$ cat src/rtl/dispatch_queue_arbiter_pkg.sv
// Shared decode/issue definitions used by the format decoders, this queue and the functional units.
// Field offsets count from the payload MSB: reg1 is the most significant field, fuCode the least.
package dispatch_queue_arbiter_pkg;

    localparam int NUM_UNITS     = 5;
    localparam int REG_WIDTH     = 5;
    localparam int XOP_WIDTH     = 9;
    localparam int FU_WIDTH      = 3;
    localparam int PAYLOAD_WIDTH = 29;

    localparam int OFF_REG1 = 0;
    localparam int OFF_REG2 = 5;
    localparam int OFF_REG3 = 10;
    localparam int OFF_XOP  = 15;
    localparam int OFF_BIT1 = 24;
    localparam int OFF_BIT2 = 25;
    localparam int OFF_FU   = 26;

    typedef enum logic [FU_WIDTH-1:0] {
        FU_FX     = 3'd0,
        FU_FP     = 3'd1,
        FU_LDST   = 3'd2,
        FU_BRANCH = 3'd3,
        FU_TRAP   = 3'd4
    } fu_code_e;

    typedef struct packed {
        logic [REG_WIDTH-1:0] reg1;
        logic [REG_WIDTH-1:0] reg2;
        logic [REG_WIDTH-1:0] reg3;
        logic [XOP_WIDTH-1:0] xop;
        logic                 bit1;
        logic                 bit2;
        logic [FU_WIDTH-1:0]  fu_code;
    } dec_payload_t;

    // Converts an MSB-relative field offset into the LSB index of a little-endian vector.
    function automatic int field_lsb(input int off, input int width);
        return PAYLOAD_WIDTH - off - width;
    endfunction

    function automatic logic [FU_WIDTH-1:0] fu_code_of(input logic [PAYLOAD_WIDTH-1:0] p);
        return p[field_lsb(OFF_FU, FU_WIDTH) +: FU_WIDTH];
    endfunction

endpackage

$ cat src/rtl/dispatch_queue_arbiter_sync_fifo.sv
// In-order FIFO with combinational head read; push and pop may coincide even when full.
// Caller must not push when full without a simultaneous pop, nor pop when empty.
module dispatch_queue_arbiter_sync_fifo #(
    parameter int WIDTH = 29,
    parameter int DEPTH = 4
) (
    input  logic                       clock_i,
    input  logic                       reset_i,
    input  logic                       push_i,
    input  logic                       pop_i,
    input  logic [WIDTH-1:0]           wr_dat_i,
    output logic [WIDTH-1:0]           rd_dat_o,
    output logic [$clog2(DEPTH):0]     count_o,
    output logic                       full_o,
    output logic                       empty_o
);

    localparam int AW = $clog2(DEPTH);
    localparam int CW = AW + 1;

    logic [WIDTH-1:0] mem_q [DEPTH];
    logic [AW-1:0]    wr_ptr_q, wr_ptr_d;
    logic [AW-1:0]    rd_ptr_q, rd_ptr_d;
    logic [CW-1:0]    count_q, count_d;

    // Power-of-two depth lets the pointers wrap by plain overflow.
    always_comb begin
        wr_ptr_d = wr_ptr_q;
        rd_ptr_d = rd_ptr_q;
        if (push_i) begin
            wr_ptr_d = wr_ptr_q + AW'(1);
        end
        if (pop_i) begin
            rd_ptr_d = rd_ptr_q + AW'(1);
        end
        count_d = count_q + CW'(push_i) - CW'(pop_i);
    end

    always_ff @(posedge clock_i or posedge reset_i) begin
        if (reset_i) begin
            wr_ptr_q <= '0;
            rd_ptr_q <= '0;
            count_q  <= '0;
        end else begin
            wr_ptr_q <= wr_ptr_d;
            rd_ptr_q <= rd_ptr_d;
            count_q  <= count_d;
        end
    end

    always_ff @(posedge clock_i) begin
        if (push_i) begin
            mem_q[wr_ptr_q] <= wr_dat_i;
        end
    end

    assign rd_dat_o = mem_q[rd_ptr_q];
    assign count_o  = count_q;
    assign full_o   = (count_q == CW'(DEPTH));
    assign empty_o  = (count_q == '0);

endmodule

$ cat src/rtl/dispatch_queue_arbiter.sv
// Picks the lowest enabled decoder, queues it in order and issues the head to its unit when ready.
// Two-cycle minimum latency; stall_o rises at fifoDepth-1 entries, arrivals into a full queue are dropped.
module dispatch_queue_arbiter
    import dispatch_queue_arbiter_pkg::*;
#(
    parameter int numDecoders  = 4,
    parameter int regWidth     = REG_WIDTH,
    parameter int xOpCodeWidth = XOP_WIDTH,
    parameter int payloadWidth = PAYLOAD_WIDTH,
    parameter int fifoDepth    = 4,
    parameter int numUnits     = NUM_UNITS
) (
    input  logic                                clock_i,
    input  logic                                reset_i,
    input  logic [numDecoders-1:0]              decEnable_i,
    input  logic [numDecoders*payloadWidth-1:0] decPayload_i,
    input  logic [numUnits-1:0]                 fuReady_i,
    output logic                                stall_o,
    output logic                                dispatchValid_o,
    output logic [payloadWidth-1:0]             dispatchPayload_o,
    output logic [2:0]                          dispatchUnit_o,
    output logic                                conflict_o,
    output logic                                overflow_o,
    output logic                                badUnit_o,
    output logic [$clog2(fifoDepth):0]          occupancy_o
);

    localparam int CW = $clog2(fifoDepth) + 1;

    if (payloadWidth != 3*regWidth + xOpCodeWidth + 2 + FU_WIDTH) begin : g_bad_width
        $error("payloadWidth does not match the field layout");
    end
    if ((fifoDepth < 2) || ((fifoDepth & (fifoDepth - 1)) != 0)) begin : g_bad_depth
        $error("fifoDepth must be a power of 2 and at least 2");
    end
    if (numUnits > 8) begin : g_bad_units
        $error("numUnits must fit the 3-bit unit code");
    end

    logic                    any_en;
    logic                    conflict_det;
    logic [payloadWidth-1:0] sel_dat;
    logic [payloadWidth-1:0] head_dat;
    logic [FU_WIDTH-1:0]     head_unit;
    logic [7:0]              rdy_ext;
    logic                    unit_ok;
    logic                    unit_rdy;
    logic                    fifo_full;
    logic                    fifo_empty;
    logic [CW-1:0]           count;
    logic [CW-1:0]           count_next;
    logic                    push;
    logic                    pop;
    logic                    issue;
    logic                    discard;
    logic                    overflow_det;

    logic                    stall_q, stall_d;
    logic                    valid_q, valid_d;
    logic [payloadWidth-1:0] payload_q, payload_d;
    logic [2:0]              unit_q, unit_d;
    logic                    conflict_q, conflict_d;
    logic                    overflow_q, overflow_d;
    logic                    bad_unit_q, bad_unit_d;

    always_comb begin
        any_en       = |decEnable_i;
        conflict_det = ($countones(decEnable_i) > 1);
        sel_dat      = '0;
        // Walk downwards so the lowest enabled slot is the last to win.
        for (int i = numDecoders - 1; i >= 0; i--) begin
            if (decEnable_i[i]) begin
                sel_dat = decPayload_i[i*payloadWidth +: payloadWidth];
            end
        end
    end

    always_comb begin
        head_unit    = fu_code_of(head_dat);
        rdy_ext      = 8'(fuReady_i);
        unit_ok      = (int'(head_unit) < numUnits);
        unit_rdy     = unit_ok && rdy_ext[head_unit];
        // Bad unit codes retire immediately so they cannot wedge the queue.
        pop          = !fifo_empty && (!unit_ok || unit_rdy);
        issue        = pop && unit_ok;
        discard      = pop && !unit_ok;
        push         = any_en && (!fifo_full || pop);
        overflow_det = any_en && fifo_full && !pop;
        count_next   = count + CW'(push) - CW'(pop);
    end

    dispatch_queue_arbiter_sync_fifo #(
        .WIDTH (payloadWidth),
        .DEPTH (fifoDepth)
    ) u_sync_fifo (
        .clock_i  (clock_i),
        .reset_i  (reset_i),
        .push_i   (push),
        .pop_i    (pop),
        .wr_dat_i (sel_dat),
        .rd_dat_o (head_dat),
        .count_o  (count),
        .full_o   (fifo_full),
        .empty_o  (fifo_empty)
    );

    always_comb begin
        stall_d    = (count_next >= CW'(fifoDepth - 1));
        valid_d    = issue;
        payload_d  = payload_q;
        unit_d     = unit_q;
        if (issue) begin
            payload_d = head_dat;
            unit_d    = head_unit;
        end
        conflict_d = conflict_det;
        overflow_d = overflow_det;
        bad_unit_d = discard;
    end

    always_ff @(posedge clock_i or posedge reset_i) begin
        if (reset_i) begin
            stall_q    <= 1'b0;
            valid_q    <= 1'b0;
            payload_q  <= '0;
            unit_q     <= '0;
            conflict_q <= 1'b0;
            overflow_q <= 1'b0;
            bad_unit_q <= 1'b0;
        end else begin
            stall_q    <= stall_d;
            valid_q    <= valid_d;
            payload_q  <= payload_d;
            unit_q     <= unit_d;
            conflict_q <= conflict_d;
            overflow_q <= overflow_d;
            bad_unit_q <= bad_unit_d;
        end
    end

    assign stall_o           = stall_q;
    assign dispatchValid_o   = valid_q;
    assign dispatchPayload_o = payload_q;
    assign dispatchUnit_o    = unit_q;
    assign conflict_o        = conflict_q;
    assign overflow_o        = overflow_q;
    assign badUnit_o         = bad_unit_q;
    assign occupancy_o       = count;

endmodule

$ cat config.mk
export PLATFORM = asap7
export DESIGN_NAME = dispatch_queue_arbiter
export DESIGN_NICKNAME = d
export VERILOG_FILES = /design/src/rtl/dispatch_queue_arbiter_pkg.sv /design/src/rtl/dispatch_queue_arbiter_sync_fifo.sv /design/src/rtl/dispatch_queue_arbiter.sv
export SDC_FILE = /design/constraint.sdc
export NUM_CORES = 1
export LEC_CHECK = 0
export BUFFER_PORTS_ARGS = -buffer_cell BUFx2_ASAP7_75t_R
export CAP_MARGIN = 40
export CORE_ASPECT_RATIO = 1.25
export CORE_MARGIN = 1
export CORE_UTILIZATION = 55
export CORNER = WC
export CTS_BUF_LIST = BUFx8_ASAP7_75t_R BUFx16f_ASAP7_75t_R
export DETAILED_ROUTE_END_ITERATION = 6
export PLACE_DENSITY = 0.84
export SLEW_MARGIN = 20
export SYNTH_ARGS = -nofsm -noshare
export SYNTH_HDL_FRONTEND = slang
export SYNTH_SLANG_ARGS = --single-unit
$ cat constraint.sdc
# times in ps, capacitances in fF
create_clock -name clock_i -period 750 [get_ports clock_i]
set_clock_uncertainty 5 [all_clocks]
set_input_delay 37.5 -clock clock_i [delete_from_list [all_inputs] [get_ports clock_i]]
set_output_delay 37.5 -clock clock_i [all_outputs]
set_load 2 [all_outputs]
==> impl_results.md, run 1 <==
* Run status: completed
* Post-Syn Area at approximately 120 um2
* Leakage power at roughly 1500 nW
* H-tree Lvls at 4
* Count leader, synth: AOI21x1
* Startpoint Class: register
* Critical path type: reg -> reg
* Post-synthesis cell type count at 35
* Post-placement cell area at 134.5 um2
* Arrival @ worst endpoint at about 800 ps
* Final Wtd Congestion at about 0.55
* Sequential fraction of the synthesis area at 0.4045
* First-pass GRT wire length at 4272 um
* Final Cycle Share at 0.9595
* Synth top area cells: DFFHQNx1, AOI21x1, DFFASRHQNx1, OA211x2, AND4x1
* Most frequent CP cell: XNOR2x2
* #FFs+latches synth at about 160
* Port Buffers at 166
* Syn avg cell area at 0.1334 um2
* M3 Wirelength at 1369 um
* Antenna viol nets, final at 0
* Final WL at between 2000 and 3000 um
* Sequential cell area at 49.37 um2
* Clk slew on worst S/H paths at between 20 and 25 ps
* Relative slew slack at 0.3251
* CP max-delay cell: DFFASRHQNx1
* Pins Over Slew Limit at 0
* Switching Fraction at 0.3715
* VDD IR max at roughly 4.0 mV
* Top-Level Pins at approximately 170
* Yosys top cell by area: DFFHQNx1
* Die Area at 285.8 um2
* M4 wire length at around 380 um
* R2R depth at 12
* DRT iter0 DRCs at 310
* Ys flop type: DFFHQNx1
* Leading cell types by count after synthesis: AOI21x1, DFFHQNx1, INVx1, OA211x2, BUFx2
* Top-area cell type share of the netlist area at 0.2772
* DP Wirelength at around 1900 um
* Fin Setup TNS at 0 ps
* Share of cells above drive strength 1 at 0.3515
* Vias in the first global route at around 8700
* Crit path cell chain: BUFx2, NAND2x1, OA211x2, OR2x2, OR4x1, AND3x1, XNOR2x2, AND2x2, FAx1, XNOR2x2, XNOR2x2, AO221x1
* # rows at 61
* Via count at between 9000 and 10000
* Max Root-Sink Buffers at 2
* Die extent in y at ~19 um
* Final setup viols at 0
* Residual DRC at 0
* Worst Setup End Kind: register
* Clk network pwr share at 0.175
* HP Class: in -> reg
* Worst hold slack at 2.240 ps
* Synthesis Warnings at 1
* Combinational Power Share at 0.494
* Total power draw at about 1.4 mW
* Final hold viol count at 0
* Worst hold path cell count at 4
* Initial Utilization at 0.5578
* Area growth, synth to finish at 17.84%
* Gr usage total at 0.1164
* Clock root cell: BUFx8
* DR pass1 iterations at 4
* CP required at around 820 ps
* Max-Cap Viols at 0
* Fmax at between 1000 and 1500 MHz
* FFs w/ async S/R, synth at 0.2611
* Slowest stage delay, CP at 134 ps
* Antenna Cells at 0
* Core box area at between 200 and 250 um2
* Global route overflow at 0
* CTS tree: done
* Min Tclk post-route at between 700 and 800 ps
* Tightest Pin Transition at around 220 ps
* Syn Inst Count at between 900 and 1000
* Post-route cell area at 143.8 um2
* Reg power frac at 0.332
* Total internal power at 0.8808 mW
* CP max FO at 10
* P per Cell Area at approximately 10000 mW/mm2
* CTS Sinks at approximately 160
* Final Net Count at 1213
* Die width at between 15 and 20 um
* Footprint of the multi-input gates at between 60 and 70 um2
* Num CTS Buffers at 17
* RSZ-0062 raised after global routing: no
* Routed len/inst at 2.223 um
* Vias per cell at around 7.7
* Later-pin clock latency in the skew report at 115 ps
* Filler Cell Count at about 1100
* Largest net degree at the start of global routing at between 60 and 70
* M2 WL at 897 um
* Switching Power at 0.5215 mW
## routing by layer
layer	share of wire	GRT usage	up-vias
M1	-	-	3555
M3	0.50	0.2443	725
M6	0	0	0
M5	0.026	0.02771	0
M4	0.14	0.04664	73
M7	0	0	-
M2	0.33	0.2494	4990
## worst max-delay path: cells and delay by family (launching register included)
kind            cells  cell delay, ps
xor+xnor            3             156
fa+ha+maj           1              34
compound gates      2              88
flops               1             134
buf+inv             1              67
simple gates        5             198
## flip-flops by register name (all words and copies together) (netlist names)
name / flops
overflow_o: 1
dispatchPayload_o: 29
dispatchValid_o: 1
conflict_o: 1
u_sync_fifo.rd_ptr_q: 2
u_sync_fifo.wr_ptr_q: 2
stall_o: 1
badUnit_o: 1
u_sync_fifo.mem_q: 116
u_sync_fifo.count_o: 3
## cell usage in the layout, fill, tap and decap left out, drive strengths merged, types with 2 or more instances in the layout
master	count
CKINVDC	3
AOI21	144
OA211	87
AND2	9
AND3	62
AO221	29
NOR2	6
NOR3	2
AND4	59
DFFHQN	116
BUF	228
AO21	2
NAND3	3
OA21	33
OR3	3
INV	115
NAND2	64
OR4	30
OR2	5
XNOR2	7
TIEHI	41
DFFASRHQN	41
## path summary, 6_finish.rpt
path / startpoint / endpoint / slack [ps]
setup / recovery: u_sync_fifo.rd_ptr_q[0] / stall_o / 30
setup reg to reg: u_sync_fifo.rd_ptr_q[0] / stall_o / 30
hold / removal: decPayload_i[6] / u_sync_fifo.mem_q[0][6] / 2
max in group asynchronous: reset_i / dispatchPayload_o[9] / 559
min in group asynchronous: reset_i / u_sync_fifo.count_o[2] / 16
hold reg to reg: u_sync_fifo.mem_q[3][5] / u_sync_fifo.mem_q[3][5] / 73
## repair_timing
action,CTS,global route
endpoints found under the setup margin,0,2
setup buffers,0,2
endpoints found under the hold margin,29,0
hold buffers,7,0
gates resized for setup,0,0
## power by group through the flow
| stage | Sequential, mW | Clock, mW | Combinational, mW |
|---|---|---|---|
| finish | 0.466 | 0.245 | 0.693 |
| global route | 0.472 | 0.252 | 0.724 |
| CTS | 0.466 | 0.246 | 0.684 |
| detailed placement | 0.472 | 0 | 0.680 |
| global placement | 0.470 | 0 | 0.670 |
| floorplan | 0.459 | 0 | 0.604 |
## metrics by stage
| step | instances | worst slack, ps | util |
|---|---|---|---|
| floorplan | 955 | 57.27 | - |
| global placement | 1177 | 32.27 | 0.6146 |
| detailed placement | 1177 | 20.47 | 0.6146 |
| CTS | 1216 | 10.89 | 0.6547 |
| global route | 1220 | 12.25 | 0.6573 |
| finish | 1220 | 30.34 | 0.6573 |
## logic make-up (layout without fill, tap and decap cells)
family	Yosys count	count (layout)	synth area share
AO/OA/AOI/OAI	302	302	0.2941
AND/OR/NAND/NOR	243	243	0.1888
buffers and inverters	203	346	0.1002
flip-flops	157	157	0.4045
XOR/XNOR	7	7	0.009200
adder cells (fa/ha/maj)	2	2	0.002748
other	1	41	0.0003584
## cell type report
| type | instances | area share |
|---|---|---|
| Multi-Input combinational cell | 554 | 0.4200 |
| Sequential cell | 157 | 0.3433 |
| Timing Repair Buffer | 206 | 0.1090 |
| Clock buffer | 22 | 0.04603 |
| Inverter | 108 | 0.03305 |
| Tap cell | 122 | 0.02474 |
| Tie cell | 41 | 0.01247 |
| Clock inverter | 10 | 0.01146 |
Power figures use the tool's default switching activity.
==> inputs of run 2 (changes only) <==
REMOVE_ABC_BUFFERS = 1   (was not set)
clock period = 690 ps   (was 750 ps; I/O delays follow)
==> impl_results.md, run 2 (synthesis gave the netlist of run 1 again) <==
* Routed len/inst at 2.332 um
* DR pass1 iterations at 4
* Vias in the first global route at 9036
* CTS Sinks at between 150 and 200
* Filler Cell Count at roughly 1100
* Min Tclk post-route at about 680 ps
* Global route overflow at 0
* P per Cell Area at 10480 mW/mm2
* Relative slew slack at 0.3389
* Vias per cell at roughly 7.8
* First-pass GRT wire length at between 4000 and 5000 um
* Switching Power at ~0.57 mW
* Area growth, synth to finish at 17.96%
* Later-pin clock latency in the skew report at 113 ps
* Startpoint Class: register
* H-tree Lvls at 4
* Final hold viol count at 0
* Most frequent cells in the layout: BUFx2, AOI21x1, DFFHQNx1
* DRT iter0 DRCs at roughly 240
* Top-Level Pins at roughly 170
* Final setup viols at 0
* Pins Over Slew Limit at 0
* Worst hold slack at around 1.2 ps
* Most common cell after layout, fill and taps aside: BUFx2
* Tightest Pin Transition at 211.6 ps
* Clk network pwr share at 0.163
* Combinational Power Share at 0.505
* Share of cells above drive strength 1 at 0.3649
* Critical path type: reg -> reg
* Antenna Cells at 0
* R2R depth at 12
* Port Buffers at around 170
* Final Wtd Congestion at ~0.55
* Core box area at 218.8 um2
* Switching Fraction at 0.3752
* Run status: completed
* CTS resizes at 0
* Via count at between 9000 and 10000
* Die width at 15.32 um
* Fmax at 1474 MHz
* Most flops, register: u_sync_fifo.mem_q
* Final Net Count at 1233
* HP Class: in -> reg
* CP max FO at 7
* Clk slew on worst S/H paths at roughly 19 ps
* Largest net degree at the start of global routing at 65
* Initial Utilization at 0.5578
* Worst hold path cell count at 4
* CTS tree: done
* Die extent in y at approximately 19 um
* Die Area at approximately 290 um2
* Arrival @ worst endpoint at approximately 750 ps
* Residual DRC at 0
* DP Wirelength at about 2000 um
* Final WL at roughly 2900 um
* Final Cycle Share at 0.9833
* Worst Setup End Kind: register
* VDD IR max at 4.583 mV
* Total internal power at roughly 0.94 mW
* Antenna viol nets, final at 0
* Max reg flops at 116
* R2R Setup Slk at approximately 12 ps
* Clock root cell: BUFx8
* Max Root-Sink Buffers at 2
* Total power draw at approximately 1.5 mW
* # rows at 61
* Max-Cap Viols at 0
* Gr usage total at 0.1239
* Leakage power at ~1500 nW
* Num CTS Buffers at 17
* CP required at ~760 ps
* Reg power frac at 0.332
[run 2: cell count changes in the layout (fill, tap and decap cells not counted), sizes merged]
cell     delta
CKINVDC     -2
BUF        +18
INV         +4
[run 2: critical path, cell delays in order, from the launching register on]
cell         delay (ps)
DFFASRHQNx1         111
INVx2                28
BUFx2                47
OA211x2              68
OR2x2                46
OR4x1                58
AND3x1               34
XNOR2x2              41
AND2x2               32
FAx1                 35
XNOR2x2              63
XNOR2x2              44
AO221x1              29
[run 2: what timing repair did]
item	CTS	global route
setup buffers	0	2
hold buffers	16	1
endpoints found under the setup margin	0	1
endpoints found under the hold margin	45	1
[run 2: per-layer routing]
metal | part of all wire | routed length, um | track usage
M2 | 0.30 | 874 | 0.2581
M6 | 0 | 0 | 0
M4 | 0.13 | 374 | 0.02964
M5 | 0.047 | 137 | 0.04193
M7 | 0 | 0 | 0
M3 | 0.52 | 1507 | 0.2722
[run 2: final cells by class]
type	instances	area [um2]	share of cell area
inverters	108	4.753	0.03302
multi-input cells	554	60.40	0.4196
flip-flops and latches	157	49.37	0.3430
tie cells	41	1.793	0.01246
clock inverters	12	1.210	0.008407
repair buffers	226	16.88	0.1173
clock buffers	20	5.978	0.04153
well taps	122	3.558	0.02471
[run 2: through the flow]
stage	area [um2]	setup TNS, ps	utilization	worst slack [ps]	cells
6_report	143.9	0	0.6579	11.53	1240
4_1_cts	143.7	0	0.6569	9.757	1237
3_5_place_dp	135.4	0	0.6188	18.40	1189
3_3_place_gp	135.4	0	0.6188	25.77	1189
2_1_floorplan	116.3	-119277	-	-845.3	860
5_1_grt	143.9	-3.233	0.6579	-3.233	1240
[run 2: power by group through the flow]
stage	clock network [mW]	logic [mW]	registers, mW
finish	0.245	0.763	0.501
global route	0.253	0.795	0.508
CTS	0.246	0.756	0.502
detailed placement	0	0.752	0.508
global placement	0	0.741	0.505
floorplan	0	0.591	0.527
[run 2: final timing paths]
| kind | startpoint | end |
|---|---|---|
| max | u_sync_fifo.rd_ptr_q[1] | stall_o |
| min | decPayload_i[7] | u_sync_fifo.mem_q[3][7] |
| max reg2reg | u_sync_fifo.rd_ptr_q[1] | stall_o |
| min reg2reg | u_sync_fifo.mem_q[1][8] | u_sync_fifo.mem_q[1][8] |
| max in group asynchronous | reset_i | dispatchPayload_o[9] |
| min in group asynchronous | reset_i | dispatchPayload_o[28] |
==> inputs of run 3 (changes only) <==
CELL_PAD_IN_SITES_DETAIL_PLACEMENT = 1   (was not set)
CELL_PAD_IN_SITES_GLOBAL_PLACEMENT = 2   (was not set)
CORE_MARGIN = 3   (was 1)
CORE_UTILIZATION = 37   (was 55)
PLACE_DENSITY = 0.86   (was 0.84)
==> impl_results.md, run 3 (synthesis gave the netlist of run 1 again) <==
* Run status: completed
* P per Cell Area at 10570 mW/mm2
* Pins Over Slew Limit at 0
* DR pass1 iterations at 4
* CP max-delay cell: DFFASRHQNx1
* Final setup viols at 0
* Antenna Cells at 0
* Switching Power at between 0.5 and 0.6 mW
* Crit path cell chain: BUFx3, NAND2x1, OA211x2, BUFx6f, OA21x2, OR4x1, AND3x1, XNOR2x2, AND2x2, FAx1, XNOR2x2, XNOR2x2, AO221x1
* CP required at around 760 ps
* Max-Cap Viols at 0
* DP Wirelength at 2580 um
* R2R Setup Slk at approximately 15 ps
* Later-pin clock latency in the skew report at 114 ps
* Core box area at ~320 um2
* Total internal power at just under 1 mW
* Startpoint Class: register
* H-tree Lvls at 4
* Final hold viol count at 0
* M4 wire length at ~340 um
* Vias in the first global route at 9070
* CP max FO at 6
* Final Wtd Congestion at ~0.55
* Final WL at 3558 um
* Final Cycle Share at 0.9778
* Global route overflow at 0
* Slowest stage delay, CP at ~100 ps
* Final Net Count at about 1200
* Gr usage total at 0.07116
* CTS Sinks at roughly 160
* Most frequent cells in the layout: BUFx2, AOI21x1, DFFHQNx1
* Worst Setup End Kind: register
* DRT iter0 DRCs at 270
* Relative slew slack at 0.3161
* Max reg flops at 116
* HP Class: in -> reg
* Worst path top cell family by delay: XOR/XNOR gates
* Port Buffers at 166
* Residual DRC at 0
* Clk network pwr share at 0.174
* Fmax at about 1500 MHz
* Clock root cell: BUFx8
* Clk slew on worst S/H paths at between 15 and 20 ps
* Initial Utilization at 0.3770
* Critical path type: reg -> reg
* Total power draw at around 1.5 mW
* Antenna viol nets, final at 0
* Vias per cell at 7.463
* Num CTS Buffers at 17
* Min Tclk post-route at around 670 ps
* Tightest Pin Transition at 218.9 ps
* Die width at between 20 and 25 um
* Share of cells above drive strength 1 at 0.3681
* First-pass GRT wire length at 5245 um
* Die Area at about 600 um2
* # rows at 74
* VDD IR max at just over 4 mV
* Die extent in y at 26.30 um
* Switching Fraction at 0.3703
* Top-Level Pins at between 150 and 200
* Via count at about 9500
* Routed len/inst at 2.802 um
* Combinational Power Share at 0.501
* Filler Cell Count at about 2100
* Area growth, synth to finish at 19.66%
* Arrival @ worst endpoint at approximately 750 ps
* Max Root-Sink Buffers at 2
* Leakage power at approximately 1500 nW
* Worst hold slack at 0.7144 ps
* Most common cell after layout, fill and taps aside: BUFx2
* Reg power frac at 0.324
* Worst Path Buf+Inv at 2
* Largest net degree at the start of global routing at between 60 and 70
* M2 WL at around 1200 um
* CTS tree: done
* Most flops, register: u_sync_fifo.mem_q
* M3 Wirelength at between 1500 and 2000 um
* Most frequent CP cell: XNOR2x2
run 3: cell types whose count changed in the layout (fill, tap and decap cells not counted):
cell          before  now
BUFx3              5   14
BUFx2            216  209
BUFx16f           17   20
INVx5              3    1
INVx6              1    3
BUFx12             0    1
BUFx12f            0    1
CKINVDCx5p33       1    0
INVx1            106  105
INVx3              4    3
run 3: cell type report:
type | instances | area, um2 | area share
clock inverters | 9 | 0.7727 | 0.005292
flip-flops and latches | 157 | 49.37 | 0.3381
clock buffers | 23 | 6.940 | 0.04752
well taps | 148 | 4.316 | 0.02955
inverters | 108 | 4.782 | 0.03275
repair buffers | 230 | 17.66 | 0.1209
multi-input cells | 554 | 60.40 | 0.4136
tie cells | 41 | 1.793 | 0.01228
run 3: worst min-delay path, cell delays in order:
cell and delay (ps):
BUFx2 24, AOI21x1 27, AND3x1 40, AOI21x1 12
run 3: per-layer routing:
| metal | track usage | part of all wire |
|---|---|---|
| M2 | 0.1389 | 0.34 |
| M3 | 0.1440 | 0.49 |
| M7 | 0 | 0 |
| M6 | 0 | 0 |
| M4 | 0.02794 | 0.096 |
| M5 | 0.03598 | 0.074 |
run 3: timing repair:
item / CTS / global route
hold buffers: 18 / 0
endpoints found under the setup margin: 0 / 46
gates resized for setup: 0 / 7
hold endpoints to repair: 42 / 0
setup buffers: 0 / 4
run 3: metrics by stage:
step / setup TNS [ps] / utilization / instance area [um2] / worst slack [ps] / std cells
6_report: 0 / 0.4512 / 146.0 / 15.30 / 1270
5_1_grt: -0.2303 / 0.4512 / 146.0 / -0.2303 / 1270
3_3_place_gp: 0 / 0.4201 / 136.0 / 24.61 / 1213
4_1_cts: 0 / 0.4480 / 145.0 / 3.408 / 1263
3_5_place_dp: 0 / 0.4201 / 136.0 / 10.87 / 1213
2_1_floorplan: -119277 / - / 116.3 / -845.3 / 860
run 3: path summary, 6_finish.rpt:
path                                    startpoint                       end  depth (start not counted)
hold reg to reg            u_sync_fifo.mem_q[1][2]   u_sync_fifo.mem_q[1][2]                          1
max in group asynchronous                  reset_i   u_sync_fifo.rd_ptr_q[0]                          6
setup reg to reg           u_sync_fifo.rd_ptr_q[0]                   stall_o                         13
min in group asynchronous                  reset_i     dispatchPayload_o[26]                          5
hold / removal                    decPayload_i[22]  u_sync_fifo.mem_q[0][22]                          4
setup / recovery           u_sync_fifo.rd_ptr_q[0]                   stall_o                         13
run 3: power groups by stage:
stage / Clock (mW) / Combinational (mW) / Sequential [mW]
6_report: 0.269 / 0.774 / 0.500
3_5_place_dp: 0 / 0.769 / 0.508
5_1_grt: 0.278 / 0.817 / 0.508
3_3_place_gp: 0 / 0.759 / 0.505
4_1_cts: 0.271 / 0.773 / 0.501
2_1_floorplan: 0 / 0.591 / 0.527
